File: src/rtl/tflaf_mse_monitor.sv
// Running mean-square error monitor for the TFLAF filter: EWMA of err^2 plus convergence FSM.
// Build option: define MSE_PEAK_EN to keep a peak-hold register on mse_out.
module tflaf_mse_monitor #(
    parameter int unsigned WIDTH    = 16,
    parameter int unsigned QP       = 12,
    parameter int unsigned ALPHA_SH = 5,
    parameter int unsigned WARMUP   = 64,
    parameter int unsigned HOLD     = 32,
    parameter int unsigned CNT_W    = 16
) (
    input  logic             clk,
    input  logic             reset,
    input  logic [WIDTH-1:0] err_in,
    input  logic             err_valid,
    input  logic             clear,
    input  logic [WIDTH-1:0] conv_thr,
    input  logic [WIDTH-1:0] div_thr,
    output logic [WIDTH-1:0] mse_out,
    output logic             mse_valid,
    output logic             converged,
    output logic             diverged,
    output logic [CNT_W-1:0] sample_cnt,
    output logic [WIDTH-1:0] mse_peak
);

    localparam int unsigned AccW  = 2 * WIDTH;
    localparam int unsigned HoldW = $clog2(HOLD + 1);

    localparam logic [2:0] StIdle   = 3'd0;
    localparam logic [2:0] StWarmup = 3'd1;
    localparam logic [2:0] StTrack  = 3'd2;
    localparam logic [2:0] StConv   = 3'd3;
    localparam logic [2:0] StDiv    = 3'd4;

    // Stage 1: square and rescale
    logic signed [AccW-1:0] err_ext;
    logic signed [AccW-1:0] sq;
    logic        [AccW-1:0] sq_s;
    logic                   s1_valid_q;
    logic        [AccW-1:0] s1_sq_q;

    assign err_ext = AccW'($signed(err_in));
    assign sq      = err_ext * err_ext;
    assign sq_s    = $unsigned(sq) >> QP;

    always_ff @(posedge clk or posedge reset) begin
        if (reset) begin
            s1_valid_q <= 1'b0;
            s1_sq_q    <= '0;
        end else begin
            s1_valid_q <= err_valid & ~clear;
            if (err_valid && !clear) begin
                s1_sq_q <= sq_s;
            end
        end
    end

    // Stage 2: EWMA update and status FSM
    logic [AccW-1:0]        acc_q;
    logic [WIDTH-1:0]       mse_q;
    logic                   mse_valid_q;
    logic [CNT_W-1:0]       cnt_q;
    logic [2:0]             state_q, state_d;
    logic [HoldW-1:0]       hold_q, hold_d;

    logic                   upd;
    logic signed [AccW:0]   diff;
    logic signed [AccW:0]   step;
    logic [AccW-1:0]        acc_ewma;
    logic [AccW-1:0]        acc_next;
    logic [WIDTH-1:0]       mse_next;
    logic [CNT_W-1:0]       cnt_next;

    assign upd      = s1_valid_q & ~clear;
    assign diff     = $signed({1'b0, s1_sq_q}) - $signed({1'b0, acc_q});
    assign step     = diff >>> ALPHA_SH;
    // Result is never negative, so truncating the step to AccW bits is exact.
    assign acc_ewma = acc_q + step[AccW-1:0];
    assign acc_next = (state_q == StIdle) ? s1_sq_q : acc_ewma;
    assign mse_next = (|acc_next[AccW-1:WIDTH]) ? {WIDTH{1'b1}} : acc_next[WIDTH-1:0];
    assign cnt_next = (&cnt_q) ? cnt_q : cnt_q + CNT_W'(1);

    always_comb begin
        state_d = state_q;
        hold_d  = hold_q;
        if (clear) begin
            state_d = StIdle;
            hold_d  = '0;
        end else if (upd) begin
            if (state_q != StDiv && mse_next > div_thr) begin
                state_d = StDiv;
            end else begin
                case (state_q)
                    StIdle: state_d = StWarmup;
                    StWarmup: begin
                        if (cnt_next == CNT_W'(WARMUP)) begin
                            state_d = StTrack;
                        end
                    end
                    StTrack: begin
                        if (mse_next < conv_thr) begin
                            hold_d = hold_q + HoldW'(1);
                            if (hold_d == HoldW'(HOLD)) begin
                                state_d = StConv;
                            end
                        end else begin
                            hold_d = '0;
                        end
                    end
                    StConv: begin
                        if (mse_next >= conv_thr) begin
                            state_d = StTrack;
                            hold_d  = '0;
                        end
                    end
                    default: ;
                endcase
            end
        end
    end

    always_ff @(posedge clk or posedge reset) begin
        if (reset) begin
            acc_q       <= '0;
            mse_q       <= '0;
            mse_valid_q <= 1'b0;
            cnt_q       <= '0;
            state_q     <= StIdle;
            hold_q      <= '0;
        end else if (clear) begin
            acc_q       <= '0;
            mse_q       <= '0;
            mse_valid_q <= 1'b0;
            cnt_q       <= '0;
            state_q     <= StIdle;
            hold_q      <= '0;
        end else begin
            mse_valid_q <= upd;
            state_q     <= state_d;
            hold_q      <= hold_d;
            if (upd) begin
                acc_q <= acc_next;
                mse_q <= mse_next;
                cnt_q <= cnt_next;
            end
        end
    end

    assign mse_out    = mse_q;
    assign mse_valid  = mse_valid_q;
    assign sample_cnt = cnt_q;
    assign converged  = (state_q == StConv);
    assign diverged   = (state_q == StDiv);

`ifdef MSE_PEAK_EN
    logic [WIDTH-1:0] peak_q;

    always_ff @(posedge clk or posedge reset) begin
        if (reset) begin
            peak_q <= '0;
        end else if (clear) begin
            peak_q <= '0;
        end else if (upd && mse_next > peak_q) begin
            peak_q <= mse_next;
        end
    end

    assign mse_peak = peak_q;
`else
    assign mse_peak = '0;
`endif

endmodule
File: config.mk
export PLATFORM = asap7
export DESIGN_NAME = tflaf_mse_monitor
export DESIGN_NICKNAME = d
export VERILOG_FILES = /design/src/rtl/tflaf_mse_monitor.sv
export SDC_FILE = /design/constraint.sdc
export NUM_CORES = 1
export LEC_CHECK = 0
export BUFFER_PORTS_ARGS = -buffer_cell BUFx2_ASAP7_75t_R
export CAP_MARGIN = 20
export CORE_MARGIN = 0.5
export CORE_UTILIZATION = 45
export CORNER = TC
export DETAILED_ROUTE_END_ITERATION = 10
export SYNTH_ARGS = -nofsm -noshare
export SYNTH_HDL_FRONTEND = slang
export SYNTH_SLANG_ARGS = --single-unit
File: constraint.sdc
# times in ps, capacitances in fF
create_clock -name clk -period 1580 [get_ports clk]
set_clock_uncertainty 5 [all_clocks]
set_input_delay 316 -clock clk [delete_from_list [all_inputs] [get_ports clk]]
set_output_delay 316 -clock clk [all_outputs]
set_load 0.5 [all_outputs]
File: asap7_excerpts/config.mk
# Some lines of asap7/config.mk
# The design's config.mk overrides what is set with ?=.
export DONT_USE_CELLS          = *x1p*_ASAP7* *xp*_ASAP7*
export DONT_USE_CELLS          += SDF* ICG*
export MIN_ROUTING_LAYER       ?= M2
export MIN_CLK_ROUTING_LAYER   ?= M4
export MAX_ROUTING_LAYER       ?= M7
File: asap7_excerpts/tech.lef
# Some lines of asap7/lef/asap7_tech_1x_201209.lef
LAYER M1
  TYPE ROUTING ;
  DIRECTION VERTICAL ;
  PITCH 0.036 ;
  WIDTH 0.018 ;
END M1
LAYER M2
  TYPE ROUTING ;
  DIRECTION HORIZONTAL ;
  WIDTH 0.018 ;
  PITCH 0.045 0.036 ;
END M2
LAYER M3
  TYPE ROUTING ;
  DIRECTION VERTICAL ;
  PITCH 0.036 ;
  WIDTH 0.018 ;
END M3
LAYER M4
  TYPE ROUTING ;
  DIRECTION HORIZONTAL ;
  PITCH 0.048 ;
  WIDTH 0.024 ;
END M4
LAYER M5
  TYPE ROUTING ;
  DIRECTION VERTICAL ;
  PITCH 0.048 ;
  WIDTH 0.024 ;
END M5
LAYER M6
  TYPE ROUTING ;
  DIRECTION HORIZONTAL ;
  PITCH 0.064 ;
  WIDTH 0.032 ;
END M6
LAYER M7
  TYPE ROUTING ;
  DIRECTION VERTICAL ;
  PITCH 0.064 ;
  WIDTH 0.032 ;
  TYPE ROUTING ;
  DIRECTION VERTICAL ;
END M7
# Some lines of asap7/lef/asap7sc7p5t_28_R_1x_220121a.lef
SITE asap7sc7p5t
  CLASS CORE ;
  SIZE 0.054 BY 0.270 ;
END asap7sc7p5t
File: asap7_excerpts/setRC.tcl
# Some lines of asap7/setRC.tcl
# Resistance in kohm and capacitance in fF, per um of wire. Final timing uses extracted values instead.
set_layer_rc -layer M2 -resistance 4.62311E-02 -capacitance 1.84542E-01
set_layer_rc -layer M3 -resistance 3.63251E-02 -capacitance 1.53955E-01
set_layer_rc -layer M4 -resistance 2.03083E-02 -capacitance 1.89434E-01
set_layer_rc -layer M5 -resistance 1.93005E-02 -capacitance 1.71593E-01
set_layer_rc -layer M6 -resistance 1.18619E-02 -capacitance 1.76146E-01
set_layer_rc -layer M7 -resistance 1.25311E-02 -capacitance 1.47030E-01
set_wire_rc -signal -resistance 3.23151E-02 -capacitance 1.73323E-01
set_wire_rc -clock -resistance 5.13971E-02 -capacitance 1.44549E-01
File: asap7_excerpts/cells.lib
/* An excerpt, not the whole library; the values are those that the flow read. Cells: for some kinds
   of gate, the type with the most total area after synthesis. It also covers part of the worst
   setup path after layout. Delay tables are given for some arcs of that path, cut to the rows and
   columns near its slews and loads. Of an arc's conditions, only those that set its delay on the
   path are kept. Further tables are examples, with their first few index points only. Units and
   nominal conditions, the same in each file, are given once. Everything else is left out. */
/* asap7/lib/NLDM/asap7sc7p5t_INVBUF_RVT_TT_nldm_220122.lib.gz */
library (asap7sc7p5t_INVBUF_RVT_TT_nldm_211120) {
  delay_model : table_lookup;
  capacitive_load_unit (1,ff);
  leakage_power_unit : "1pW";
  time_unit : "1ps";
  voltage_unit : "1V";
  input_threshold_pct_fall : 50;
  input_threshold_pct_rise : 50;
  nom_temperature : 25;
  nom_voltage : 0.7;
  output_threshold_pct_fall : 50;
  output_threshold_pct_rise : 50;
  slew_lower_threshold_pct_fall : 10;
  slew_lower_threshold_pct_rise : 10;
  slew_upper_threshold_pct_fall : 90;
  slew_upper_threshold_pct_rise : 90;
  operating_conditions (PVT_0P7V_25C) {
    process : 1;
    temperature : 25;
    voltage : 0.7;
  }
  lu_table_template (delay_template_7x7_x1) {
    variable_1 : input_net_transition;
    variable_2 : total_output_net_capacitance;
  }
  cell (BUFx2_ASAP7_75t_R) {
    area : 0.0729;
    pin (Y) {
      direction : output;
      function : "A";
      max_capacitance : 92.16;
      timing () {
        related_pin : "A";
        timing_sense : positive_unate;
        timing_type : combinational;
        cell_fall (delay_template_7x7_x1) {
          index_1 ("5, 10");
          index_2 ("11.52, 23.04");
          values ( \
            "36.4587, 55.2937", \
            "38.1668, 57.0363" \
          );
        }
      }
    }
    pin (A) {
      direction : input;
      capacitance : 0.534279;
      rise_capacitance : 0.534279;
      fall_capacitance : 0.53423;
    }
  }
  cell (INVx1_ASAP7_75t_R) {
    area : 0.04374;
    pin (Y) {
      direction : output;
      function : "!A";
      max_capacitance : 46.08;
      timing () {
        related_pin : "A";
        timing_sense : negative_unate;
        timing_type : combinational;
        cell_rise (delay_template_7x7_x1) {
          index_1 ("20, 40");
          index_2 ("1.44, 2.88, 5.76");
          values ( \
            "15.2686, 21.1646, 32.4575", \
            "20.6986, 28.2361, 39.9619" \
          );
        }
      }
    }
    pin (A) {
      direction : input;
      capacitance : 0.619928;
      rise_capacitance : 0.619928;
      fall_capacitance : 0.619647;
    }
  }
}
/* asap7/lib/NLDM/asap7sc7p5t_OA_RVT_TT_nldm_211120.lib.gz */
library (asap7sc7p5t_OA_RVT_TT_nldm_211120) {
  lu_table_template (delay_template_7x7_x1) {
    variable_1 : input_net_transition;
    variable_2 : total_output_net_capacitance;
  }
  cell (OAI22x1_ASAP7_75t_R) {
    area : 0.1458;
    pin (Y) {
      direction : output;
      function : "(!A1 * !A2) + (!B1 * !B2)";
      max_capacitance : 46.08;
      timing () {
        related_pin : "B1";
        timing_sense : negative_unate;
        timing_type : combinational;
        when : "(A1 * A2 * !B2)";
        cell_rise (delay_template_7x7_x1) {
          index_1 ("10, 20, 40");
          index_2 ("0.72, 1.44");
          values ( \
            "13.4976, 16.3431", \
            "16.0716, 18.9829", \
            "20.0724, 23.5159" \
          );
        }
      }
    }
    pin (A1) {
      direction : input;
      capacitance : 1.07027;
      rise_capacitance : 1.05422;
      fall_capacitance : 1.07027;
    }
    pin (A2) {
      direction : input;
      capacitance : 1.2082;
      rise_capacitance : 1.2082;
      fall_capacitance : 1.20629;
    }
    pin (B1) {
      direction : input;
      capacitance : 0.978748;
      rise_capacitance : 0.977069;
      fall_capacitance : 0.978748;
    }
    pin (B2) {
      direction : input;
      capacitance : 1.12179;
      rise_capacitance : 1.12179;
      fall_capacitance : 1.1063;
    }
  }
}
/* asap7/lib/NLDM/asap7sc7p5t_SEQ_RVT_TT_nldm_220123.lib */
library (asap7sc7p5t_SEQ_RVT_TT_nldm_220123) {
  power_lut_template (passive_power_template_7x1) {
    variable_1 : input_transition_time;
  }
  cell (DFFASRHQNx1_ASAP7_75t_R) {
    area : 0.37908;
    leakage_power () {
      value : 288.555;
    }
    pin (QN) {
      direction : output;
      function : "IQN";
      max_capacitance : 46.08;
    }
    pin (CLK) {
      direction : input;
      capacitance : 0.462899;
      rise_capacitance : 0.462899;
      fall_capacitance : 0.461096;
      internal_power () {
        when : "(!D * !RESETN * !SETN * !QN)";
        rise_power (passive_power_template_7x1) {
          index_1 ("5, 10, 20");
          values ( \
            "0.267014, 0.264108, 0.259228" \
          );
        }
      }
    }
    pin (D) {
      direction : input;
      capacitance : 0.561679;
      rise_capacitance : 0.561679;
      fall_capacitance : 0.558755;
    }
    pin (RESETN) {
      direction : input;
      capacitance : 0.73979;
      rise_capacitance : 0.73979;
      fall_capacitance : 0.737324;
    }
    pin (SETN) {
      direction : input;
      capacitance : 1.07945;
      rise_capacitance : 1.07724;
      fall_capacitance : 1.07945;
    }
    ff (IQN,IQNN) {
      clear : "!SETN";
      clocked_on : "CLK";
      next_state : "!D";
      preset : "!RESETN";
    }
  }
}
/* asap7/lib/NLDM/asap7sc7p5t_SIMPLE_RVT_TT_nldm_211120.lib.gz */
library (asap7sc7p5t_SIMPLE_RVT_TT_nldm_211120) {
  lu_table_template (delay_template_7x7_x1) {
    variable_1 : input_net_transition;
    variable_2 : total_output_net_capacitance;
  }
  power_lut_template (power_template_7x7_x1) {
    variable_1 : input_transition_time;
    variable_2 : total_output_net_capacitance;
  }
  cell (AND2x2_ASAP7_75t_R) {
    area : 0.08748;
    pin (Y) {
      direction : output;
      function : "(A * B)";
      max_capacitance : 92.16;
      timing () {
        related_pin : "A";
        timing_sense : positive_unate;
        timing_type : combinational;
        cell_fall (delay_template_7x7_x1) {
          index_1 ("80, 160");
          index_2 ("1.44, 2.88");
          values ( \
            "42.0096, 45.4473", \
            "56.0245, 59.8294" \
          );
        }
      }
    }
    pin (A) {
      direction : input;
      capacitance : 0.483326;
      rise_capacitance : 0.483326;
      fall_capacitance : 0.470103;
    }
    pin (B) {
      direction : input;
      capacitance : 0.526322;
      rise_capacitance : 0.526025;
      fall_capacitance : 0.526322;
    }
  }
  cell (FAx1_ASAP7_75t_R) {
    area : 0.20412;
    leakage_power () {
      value : 212.189;
    }
    pin (CON) {
      direction : output;
      function : "(!A * !B) + (!A * !CI) + (!B * !CI)";
      max_capacitance : 46.08;
      internal_power () {
        related_pin : "CI";
        when : "(!A * B)";
        rise_power (power_template_7x7_x1) {
          index_1 ("5, 10, 20");
          index_2 ("0.72, 1.44, 2.88");
          values ( \
            "0.210659, 0.211477, 0.212252", \
            "0.209169, 0.209889, 0.210842", \
            "0.204622, 0.206806, 0.208157" \
          );
        }
      }
    }
    pin (SN) {
      direction : output;
      function : "(A * B * !CI) + (A * !B * CI) + (!A * B * CI) + (!A * !B * !CI)";
      max_capacitance : 46.08;
      timing () {
        related_pin : "A";
        timing_sense : non_unate;
        timing_type : combinational;
        cell_fall (delay_template_7x7_x1) {
          index_1 ("20, 40");
          index_2 ("2.88, 5.76");
          values ( \
            "82.9065, 136.755", \
            "88.2461, 142.136" \
          );
        }
      }
    }
    pin (A) {
      direction : input;
      capacitance : 1.82696;
      rise_capacitance : 1.82329;
      fall_capacitance : 1.82696;
    }
    pin (B) {
      direction : input;
      capacitance : 1.99671;
      rise_capacitance : 1.99586;
      fall_capacitance : 1.99671;
    }
    pin (CI) {
      direction : input;
      capacitance : 1.49446;
      rise_capacitance : 1.4923;
      fall_capacitance : 1.49446;
    }
  }
  cell (MAJx2_ASAP7_75t_R) {
    area : 0.13122;
    pin (Y) {
      direction : output;
      function : "(A * B) + (A * C) + (B * C)";
      max_capacitance : 92.16;
      timing () {
        related_pin : "C";
        timing_sense : positive_unate;
        timing_type : combinational;
        when : "(!A * B)";
        cell_fall (delay_template_7x7_x1) {
          index_1 ("10, 20, 40");
          index_2 ("1.44, 2.88");
          values ( \
            "28.7274, 32.2831", \
            "31.6061, 35.1627", \
            "36.8218, 40.3671" \
          );
        }
      }
    }
    pin (A) {
      direction : input;
      capacitance : 0.597618;
      rise_capacitance : 0.597254;
      fall_capacitance : 0.597618;
    }
    pin (B) {
      direction : input;
      capacitance : 1.12771;
      rise_capacitance : 1.11877;
      fall_capacitance : 1.12771;
    }
    pin (C) {
      direction : input;
      capacitance : 0.95901;
      rise_capacitance : 0.95901;
      fall_capacitance : 0.958178;
    }
  }
  cell (NAND2x1_ASAP7_75t_R) {
    area : 0.08748;
    pin (Y) {
      direction : output;
      function : "(!A) + (!B)";
      max_capacitance : 46.08;
      timing () {
        related_pin : "B";
        timing_sense : negative_unate;
        timing_type : combinational;
        cell_rise (delay_template_7x7_x1) {
          index_1 ("40, 80, 160, 320");
          index_2 ("1.44, 2.88");
          values ( \
            "22.5123, 29.8862", \
            "30.6965, 40.686", \
            "42.2914, 56.0224", \
            "58.9688, 78.0247" \
          );
        }
      }
    }
    pin (A) {
      direction : input;
      capacitance : 0.990183;
      rise_capacitance : 0.990183;
      fall_capacitance : 0.953971;
    }
    pin (B) {
      direction : input;
      capacitance : 0.990331;
      rise_capacitance : 0.988843;
      fall_capacitance : 0.990331;
    }
  }
  cell (XNOR2x2_ASAP7_75t_R) {
    area : 0.16038;
    leakage_power () {
      value : 236.537;
    }
    pin (Y) {
      direction : output;
      function : "(A * B) + (!A * !B)";
      max_capacitance : 92.16;
    }
    pin (A) {
      direction : input;
      capacitance : 0.972655;
      rise_capacitance : 0.968393;
      fall_capacitance : 0.972655;
    }
    pin (B) {
      direction : input;
      capacitance : 0.940348;
      rise_capacitance : 0.940348;
      fall_capacitance : 0.83577;
    }
  }
}
**Word-level counts from Yosys, hierarchy flattened**

Cells that the tools add are included.

- Bits in registers: 95
- Input bits: 52
- Output and inout bits: 51
- Word-level logic and storage cells: 67

- $add $sub $neg: 4
- $mul: 1
- $lt $le $gt $ge: 3
- Eq/ne operators: 13
- Muxes and demuxes: 24
- Bitwise operators: 3
- Reductions and logical operators: 11

Operators by type and width:

| operator | count |
|---|---|
| 16-bit 2-to-1 mux | 6 |
| 32-bit 2-to-1 mux | 3 |
| 20-bit by 32-bit subtractor with 33-bit output | 1 |
| 32-bit adder | 1 |
| 16-bit by 16-bit multiplier with 32-bit output | 1 |
| 6-bit 2-to-1 mux | 5 |
| 3-bit 2-to-1 mux | 7 |
| 16-bit by 1-bit adder with 16-bit output (second input constant) | 1 |
| 16-bit by 7-bit == test with 1-bit output (second input constant) | 1 |
| 16-bit greater-or-equal comparator | 1 |
| 16-bit greater-than comparator | 1 |
| 16-bit less-than comparator | 1 |
| 16-bit AND reduction | 1 |
| 16-bit OR reduction | 1 |
| 4-bit != test (second input constant) | 3 |
| 3-bit one-hot mux with 4 select lines | 1 |
| 6-bit one-hot mux with 2 select lines | 1 |
| 6-bit by 1-bit adder with 6-bit output (second input constant) | 1 |
| 3-bit by 2-bit == test with 1-bit output (second input constant) | 2 |
| 6-bit == test (second input constant) | 1 |
| 6-bit AND reduction | 1 |
| 6-bit nonzero test | 1 |
| 4-bit by 2-bit != test with 1-bit output (second input constant) | 1 |
| 4-bit AND reduction | 1 |
| other kinds (13) | 15 |

**Logic depth before layout (Yosys ltp)**

- Depth in word-level cells: 11
- Depth in mapped cells: 35
- Mapped depth without buffers: 33

**Least setup slack after synthesis**

No wires, ideal clock.

- Path type: input to register
- From: in err_in[2]
- To: reg s1_sq_q[18]
- Setup time: 28.2 ps
- Arrival: 1436.7 ps
- Required time: 1546.8 ps
- Setup slack: 110.1 ps
- Stages on the path: 34
- Path buffers: 4
- Cell sequence: BUFx2 -> BUFx2 -> BUFx2 -> AND2x2 -> FAx1 -> INVx1 -> FAx1 -> INVx1 -> AND4x1 -> BUFx2 -> FAx1 -> NOR2x1 -> FAx1 -> XNOR2x2 -> OR5x1 -> AO21x1 -> MAJx2 -> OA21x2 -> MAJx2 -> MAJx2 -> MAJx2 -> MAJx2 -> MAJx2 -> MAJx2 -> MAJx2 -> MAJx2 -> MAJx2 -> MAJx2 -> MAJx2 -> MAJx2 -> MAJx2 -> MAJx2 -> OA211x2 -> OAI22x1

- Word-level cells in the longest chain between the ends: 1

Ends and longest elaborated chain:

| item | line | RTL |
|---|---|---|
| from (decl) | 13 | `input logic [WIDTH-1:0] err_in,` |
| 16-bit by 16-bit multiplier with 32-bit output | 43 | `assign sq = err_ext * err_ext;` |
| to (signal assigned) | 53 | `s1_sq_q <= sq_s;` |
| to (decl) | 40 | `logic [AccW-1:0] s1_sq_q;` |

No other way between the ends.
A chain may end at the register's enable or synchronous reset.

**Worst setup path in the final report**

Ends and elaborated chain as after synthesis.

**Use of the excerpt's cells after synthesis**

Cells by type:

| cell type | count | area (um^2) |
|---|---|---|
| DFFASRHQNx1 | 95 | 36.013 |
| FAx1 | 164 | 33.476 |
| XNOR2x2 | 183 | 29.350 |
| AND2x2 | 237 | 20.733 |
| INVx1 | 376 | 16.446 |
| MAJx2 | 78 | 10.235 |
| NAND2x1 | 112 | 9.798 |
| BUFx2 | 110 | 8.019 |
| OAI22x1 | 31 | 4.520 |
| other types (45) | 885 | 104.043 |
| all cells | 2271 | 272.631 |

**Slew, load and delay along the final worst setup path**

With extracted wires. A load is pins plus wire; the timer also models wire resistance, so a delay can differ from the table's value at that load.

- Path type: input to register
- Arrival at the input port: 316.0 ps

Arc by arc:

| cell type | timing arc | edge in and out | wire delay to the input (ps) | slew at the input (ps) | load capacitance (fF) | arc delay (ps) |
|---|---|---|---|---|---|---|
| BUFx2 | A to Y | fall to fall | 0.0 | 0.1 | 20.09 | 45.4 |
| NAND2x1 | B to Y | fall to rise | 6.6 | 81.3 | 1.92 | 34.2 |
| FAx1 | A to SN | rise to fall | 0.1 | 38.3 | 3.39 | 96.3 |
| AND2x2 | A to Y | fall to fall | 0.3 | 102.2 | 1.89 | 47.0 |
| FAx1 | A to CON | fall to rise | 0.1 | 14.7 | 0.78 | 22.9 |
| FAx1 | CON to SN | rise to fall | 0.0 | 35.1 | 0.65 | 16.8 |
| INVx1 | A to Y | fall to rise | 0.0 | 24.6 | 1.56 | 17.0 |
| FAx1 | CI to SN | rise to fall | 0.1 | 20.0 | 0.68 | 40.1 |
| INVx1 | A to Y | fall to rise | 0.1 | 25.6 | 2.04 | 19.4 |
| FAx1 | B to SN | rise to fall | 0.1 | 24.3 | 0.72 | 42.5 |
| INVx1 | A to Y | fall to rise | 0.1 | 27.5 | 2.02 | 19.9 |
| FAx1 | B to SN | rise to fall | 0.1 | 24.7 | 1.90 | 64.7 |
| (+9 left out) | -- | -- | -- | -- | -- | -- |
| MAJx2 | C to Y | fall to fall | 0.2 | 16.1 | 2.07 | 32.0 |
| MAJx2 | C to Y | fall to fall | 0.2 | 15.6 | 2.10 | 31.9 |
| MAJx2 | C to Y | fall to fall | 0.2 | 15.8 | 2.02 | 31.8 |
| MAJx2 | C to Y | fall to fall | 0.1 | 15.5 | 2.05 | 31.8 |
| MAJx2 | C to Y | fall to fall | 0.2 | 15.7 | 2.03 | 31.8 |
| MAJx2 | C to Y | fall to fall | 0.1 | 15.4 | 2.06 | 31.8 |
| MAJx2 | C to Y | fall to fall | 0.2 | 15.8 | 2.05 | 31.8 |
| MAJx2 | C to Y | fall to fall | 0.2 | 15.6 | 2.04 | 31.8 |
| MAJx2 | C to Y | fall to fall | 0.1 | 15.7 | 2.05 | 31.8 |
| MAJx2 | C to Y | fall to fall | 0.2 | 15.8 | 2.68 | 33.4 |
| OA211x2 | A2 to Y | fall to fall | 0.2 | 18.0 | 1.16 | 34.4 |
| OAI22x1 | B1 to Y | fall to rise | 0.1 | 16.9 | 0.62 | 14.9 |

- Arrival: 1460.1 ps
- Required time: 1615.8 ps
- Setup slack: 155.7 ps

==> impl_table.tex <==
\begin{tabular}{lr}
\hline
Metric & Value \\
\hline
\multicolumn{2}{l}{\textbf{Status}} \\
Outcome & completed \\
\multicolumn{2}{l}{\textbf{Placed design}} \\
Area after DPL & about 280 um2 \\
Detailed placement HPWL & 4780 um \\
Port buffer count & 86 \\
Placer congestion estimate & between 0.5 and 0.6 \\
\multicolumn{2}{l}{\textbf{Clock tree}} \\
CTS Hold Buffers Added & 0 \\
Clock Root Buffer & BUFx8\_ASAP7\_75t\_R \\
Clock-pin slew on the worst setup and hold paths & 20 ps \\
Worst-case clock buffer depth & 2 \\
TritonCTS buffer count & 9 \\
Post-CTS setup buffer count & 0 \\
CTS tree & done \\
Depth of the CTS H-tree & 3 \\
Resize count post-CTS & 0 \\
Insertion delay to the later sink of the worst-skew pair & 61 ps \\
CTS Sinks & between 90 and 100 \\
\multicolumn{2}{l}{\textbf{Min path}} \\
End point of the worst hold path & mse\_out[4] \\
Launch point of the worst hold path & mse\_out[4] \\
Class of the tightest hold or removal check & reg -> reg \\
Depth of the worst hold-timing path & 1 \\
\multicolumn{2}{l}{\textbf{Timing}} \\
Final worst-path cycle share & 0.901 \\
Hold Violations, Final & 0 \\
Max-slew violation count & 0 \\
Fin Setup TNS & 0 ps \\
Final Hold Slack & roughly 52 ps \\
Crit path time final & 1424 ps \\
Unrepaired setup endpoints after global routing & no \\
Relative slew slack & 0.270 \\
Highest Clock Rate & 0.702 GHz \\
Setup-violating endpoint count in the final report & 0 \\
Worst-margin pin slew & 234 ps \\
\multicolumn{2}{l}{\textbf{Synthesis}} \\
Fraction of registers with async set or reset after synthesis & 1.00 \\
Number of flip-flops and latches in the synthesized netlist & 95 \\
Number of synthesis warnings & 1 \\
Dominant register cell in the synthesized netlist & DFFASRHQNx1\_ASAP7\_75t\_R \\
Cell area after synthesis & 273 um2 \\
Average cell area after synthesis & 0.120 um2 \\
Share of the synthesized area in the top cell type & 0.132 \\
Largest cells by area after synthesis & DFFASRHQNx1\_ASAP7\_75t\_R, FAx1\_ASAP7\_75t\_R, XNOR2x2\_ASAP7\_75t\_R \\
Top cell type by total area after synthesis & DFFASRHQNx1\_ASAP7\_75t\_R \\
Post-synth cell types & 54 \\
Part of the Yosys area used for sequential elements & 0.132 \\
Synth Instances & roughly 2,300 \\
\multicolumn{2}{l}{\textbf{Die}} \\
Site Rows & 91 \\
Initial standard-cell utilization of the core & 0.452 \\
Width of the die & 25.6 um \\
Std-Cell Core Area & 604 um2 \\
Die area & $\sim$660 um2 \\
I/O pin total & 103 \\
Chip height & 25.6 um \\
\multicolumn{2}{l}{\textbf{Layout}} \\
Share of post-route cells with drive strength above 1 & 0.375 \\
Area used by multi-input combinational logic & 210 um2 \\
Total inserted antenna cells & 0 \\
Fillcell total & between 3,000 and 4,000 \\
Final Cell Area & 283 um2 \\
Final net count & around 2,600 \\
Sequential Area & 36.0 um2 \\
Leading cell types in the layout, fill and taps excluded & INVx1\_ASAP7\_75t\_R, AND2x2\_ASAP7\_75t\_R, XNOR2x2\_ASAP7\_75t\_R \\
Area growth, synth to finish & 3.73\% \\
Most frequent standard cell in the layout excluding fill and tap cells & INVx1\_ASAP7\_75t\_R \\
\multicolumn{2}{l}{\textbf{Detailed routing}} \\
Number of design rule violations left after detail routing & 0 \\
Number of nets with antenna violations after routing & 0 \\
Detailed-route via count & between 15,000 and 20,000 \\
Starting DRT DRC Count & 540 \\
Wirelength per Cell & 2.27 um \\
Post-DR vias/cell & 7.60 \\
First-pass DRT Iterations & 4 \\
Total Routed Length & 5780 um \\
\multicolumn{2}{l}{\textbf{Worst setup path}} \\
Crit-path slowest cell & FAx1\_ASAP7\_75t\_R \\
Crit start category & primary input \\
Worst flop-to-flop path startpoint & acc\_q[14] \\
R2R Setup Slk & 458 ps \\
Cell depth of the worst flop-to-flop path & 24 \\
Type of the setup path with the least slack & in -> reg \\
Terminus of the critical flop-to-flop path & hold\_q[0] \\
Highest cell delay on the worst timing path & 96 ps \\
Required time worst endpoint & 1616 ps \\
Cell type with the highest occurrence count on the critical path & MAJx2\_ASAP7\_75t\_R \\
Crit-path max FO & 24 \\
Worst Path Arrival & 1460 ps \\
Sort of element at the end of the critical path & register \\
\multicolumn{2}{l}{\textbf{GRT}} \\
Number of global-route vias before repair & roughly 18,000 \\
Maximum number of pins on one net before global-route repair & 65 \\
First-pass GRT wire length & 9230 um \\
Remaining global-route overflow & 0 \\
Global routing usage summed across all routing layers & 0.108 \\
\multicolumn{2}{l}{\textbf{Job}} \\
Max-capacitance violation count & 0 \\
\hline
\end{tabular}
layout make-up:
| class | count | share of cell area |
|---|---|---|
| clock buffer | 9 | 0.00557 |
| clock inverter | 7 | 0.00428 |
| inverter | 376 | 0.0583 |
| multi-input combinational | 1669 | 0.742 |
| sequential | 95 | 0.127 |
| tap | 182 | 0.0188 |
| tie | 111 | 0.0172 |
| timing repair buffer | 101 | 0.0268 |
kinds of logic (layout without fill, tap and decap cells):
family,count (synthesis),after routing,share of synthesized area
flip-flops,95,95,0.132
adder cells (fa/ha/maj),242,242,0.160
buffers and inverters,505,493,0.0981
AND/OR/NAND/NOR,674,674,0.233
XOR/XNOR,278,278,0.164
other,2,111,0.000321
AO/OA/AOI/OAI,475,475,0.212
state kept, by name (all words and copies together) (netlist names):
name and cells:
mse_out 16, s1_sq_q 20, mse_valid 1, sample_cnt 16, hold_q 6, state_q 3, acc_q 32, s1_valid_q 1
Yosys cell counts, types with 7 or more instances:
cell type                  n
DFFASRHQNx1_ASAP7_75t_R   95
OA22x2_ASAP7_75t_R         7
XNOR2x1_ASAP7_75t_R       11
BUFx6f_ASAP7_75t_R         8
OAI21x1_ASAP7_75t_R       39
OA21x2_ASAP7_75t_R        55
AND5x1_ASAP7_75t_R         9
NOR3x1_ASAP7_75t_R        12
NAND3x1_ASAP7_75t_R       19
XNOR2x2_ASAP7_75t_R      183
AOI22x1_ASAP7_75t_R       10
OR2x2_ASAP7_75t_R         27
OAI22x1_ASAP7_75t_R       31
AND4x1_ASAP7_75t_R        32
AOI211x1_ASAP7_75t_R      13
OR4x1_ASAP7_75t_R         20
AO211x2_ASAP7_75t_R       12
AOI21x1_ASAP7_75t_R       29
AO221x1_ASAP7_75t_R       15
XOR2x2_ASAP7_75t_R        79
AO31x2_ASAP7_75t_R        12
AO22x1_ASAP7_75t_R        30
INVx1_ASAP7_75t_R        376
AND2x2_ASAP7_75t_R       237
OR3x1_ASAP7_75t_R         39
AO32x1_ASAP7_75t_R        31
FAx1_ASAP7_75t_R         164
NOR2x1_ASAP7_75t_R        58
OA211x2_ASAP7_75t_R       50
AND3x1_ASAP7_75t_R        91
BUFx2_ASAP7_75t_R        110
NAND2x1_ASAP7_75t_R      112
MAJx2_ASAP7_75t_R         78
AO21x1_ASAP7_75t_R       121
worst max-delay path, delay by kind of cell:
family	cells	cell delay, ps
compound gates	6	183
fa+ha+maj	20	767
buf+inv	4	102
simple gates	2	81
metrics by stage:
| step | std cells | utilization | worst slack, ps |
|---|---|---|---|
| after floorplan | 2380 | - | 110 |
| after global placement | 2534 | 0.464 | 82.1 |
| after detailed placement | 2534 | 0.464 | 79.4 |
| after CTS | 2550 | 0.468 | 149 |
| after global routing | 2550 | 0.468 | 103 |
| final | 2550 | 0.468 | 156 |
how the worst max path moves through the flow:
stage / from / endpoint / cells after the start
3_5_place_dp: err_in[2] / s1_sq_q[18] / 32
6_report: err_in[2] / s1_sq_q[18] / 32
4_1_cts: err_in[2] / s1_sq_q[18] / 32
5_1_grt: err_in[2] / s1_sq_q[18] / 32
3_3_place_gp: err_in[2] / s1_sq_q[18] / 32
2_1_floorplan: err_in[2] / s1_sq_q[18] / 34
routing by layer:
layer | track usage | share of wire | vias to the layer above | wire (um)
M1 | - | - | 7194 | -
M2 | 0.261 | 0.40 | 11201 | 2300
M3 | 0.235 | 0.53 | 912 | 3040
M4 | 0.00885 | 0.063 | 73 | 366
M5 | 0.0150 | 0.013 | 0 | 77
M6 | 0 | 0 | 0 | 0
M7 | 0 | 0 | - | 0
Power is not shown: default switching activity piles up to over one toggle a cycle in this logic, so the estimate is an artifact.
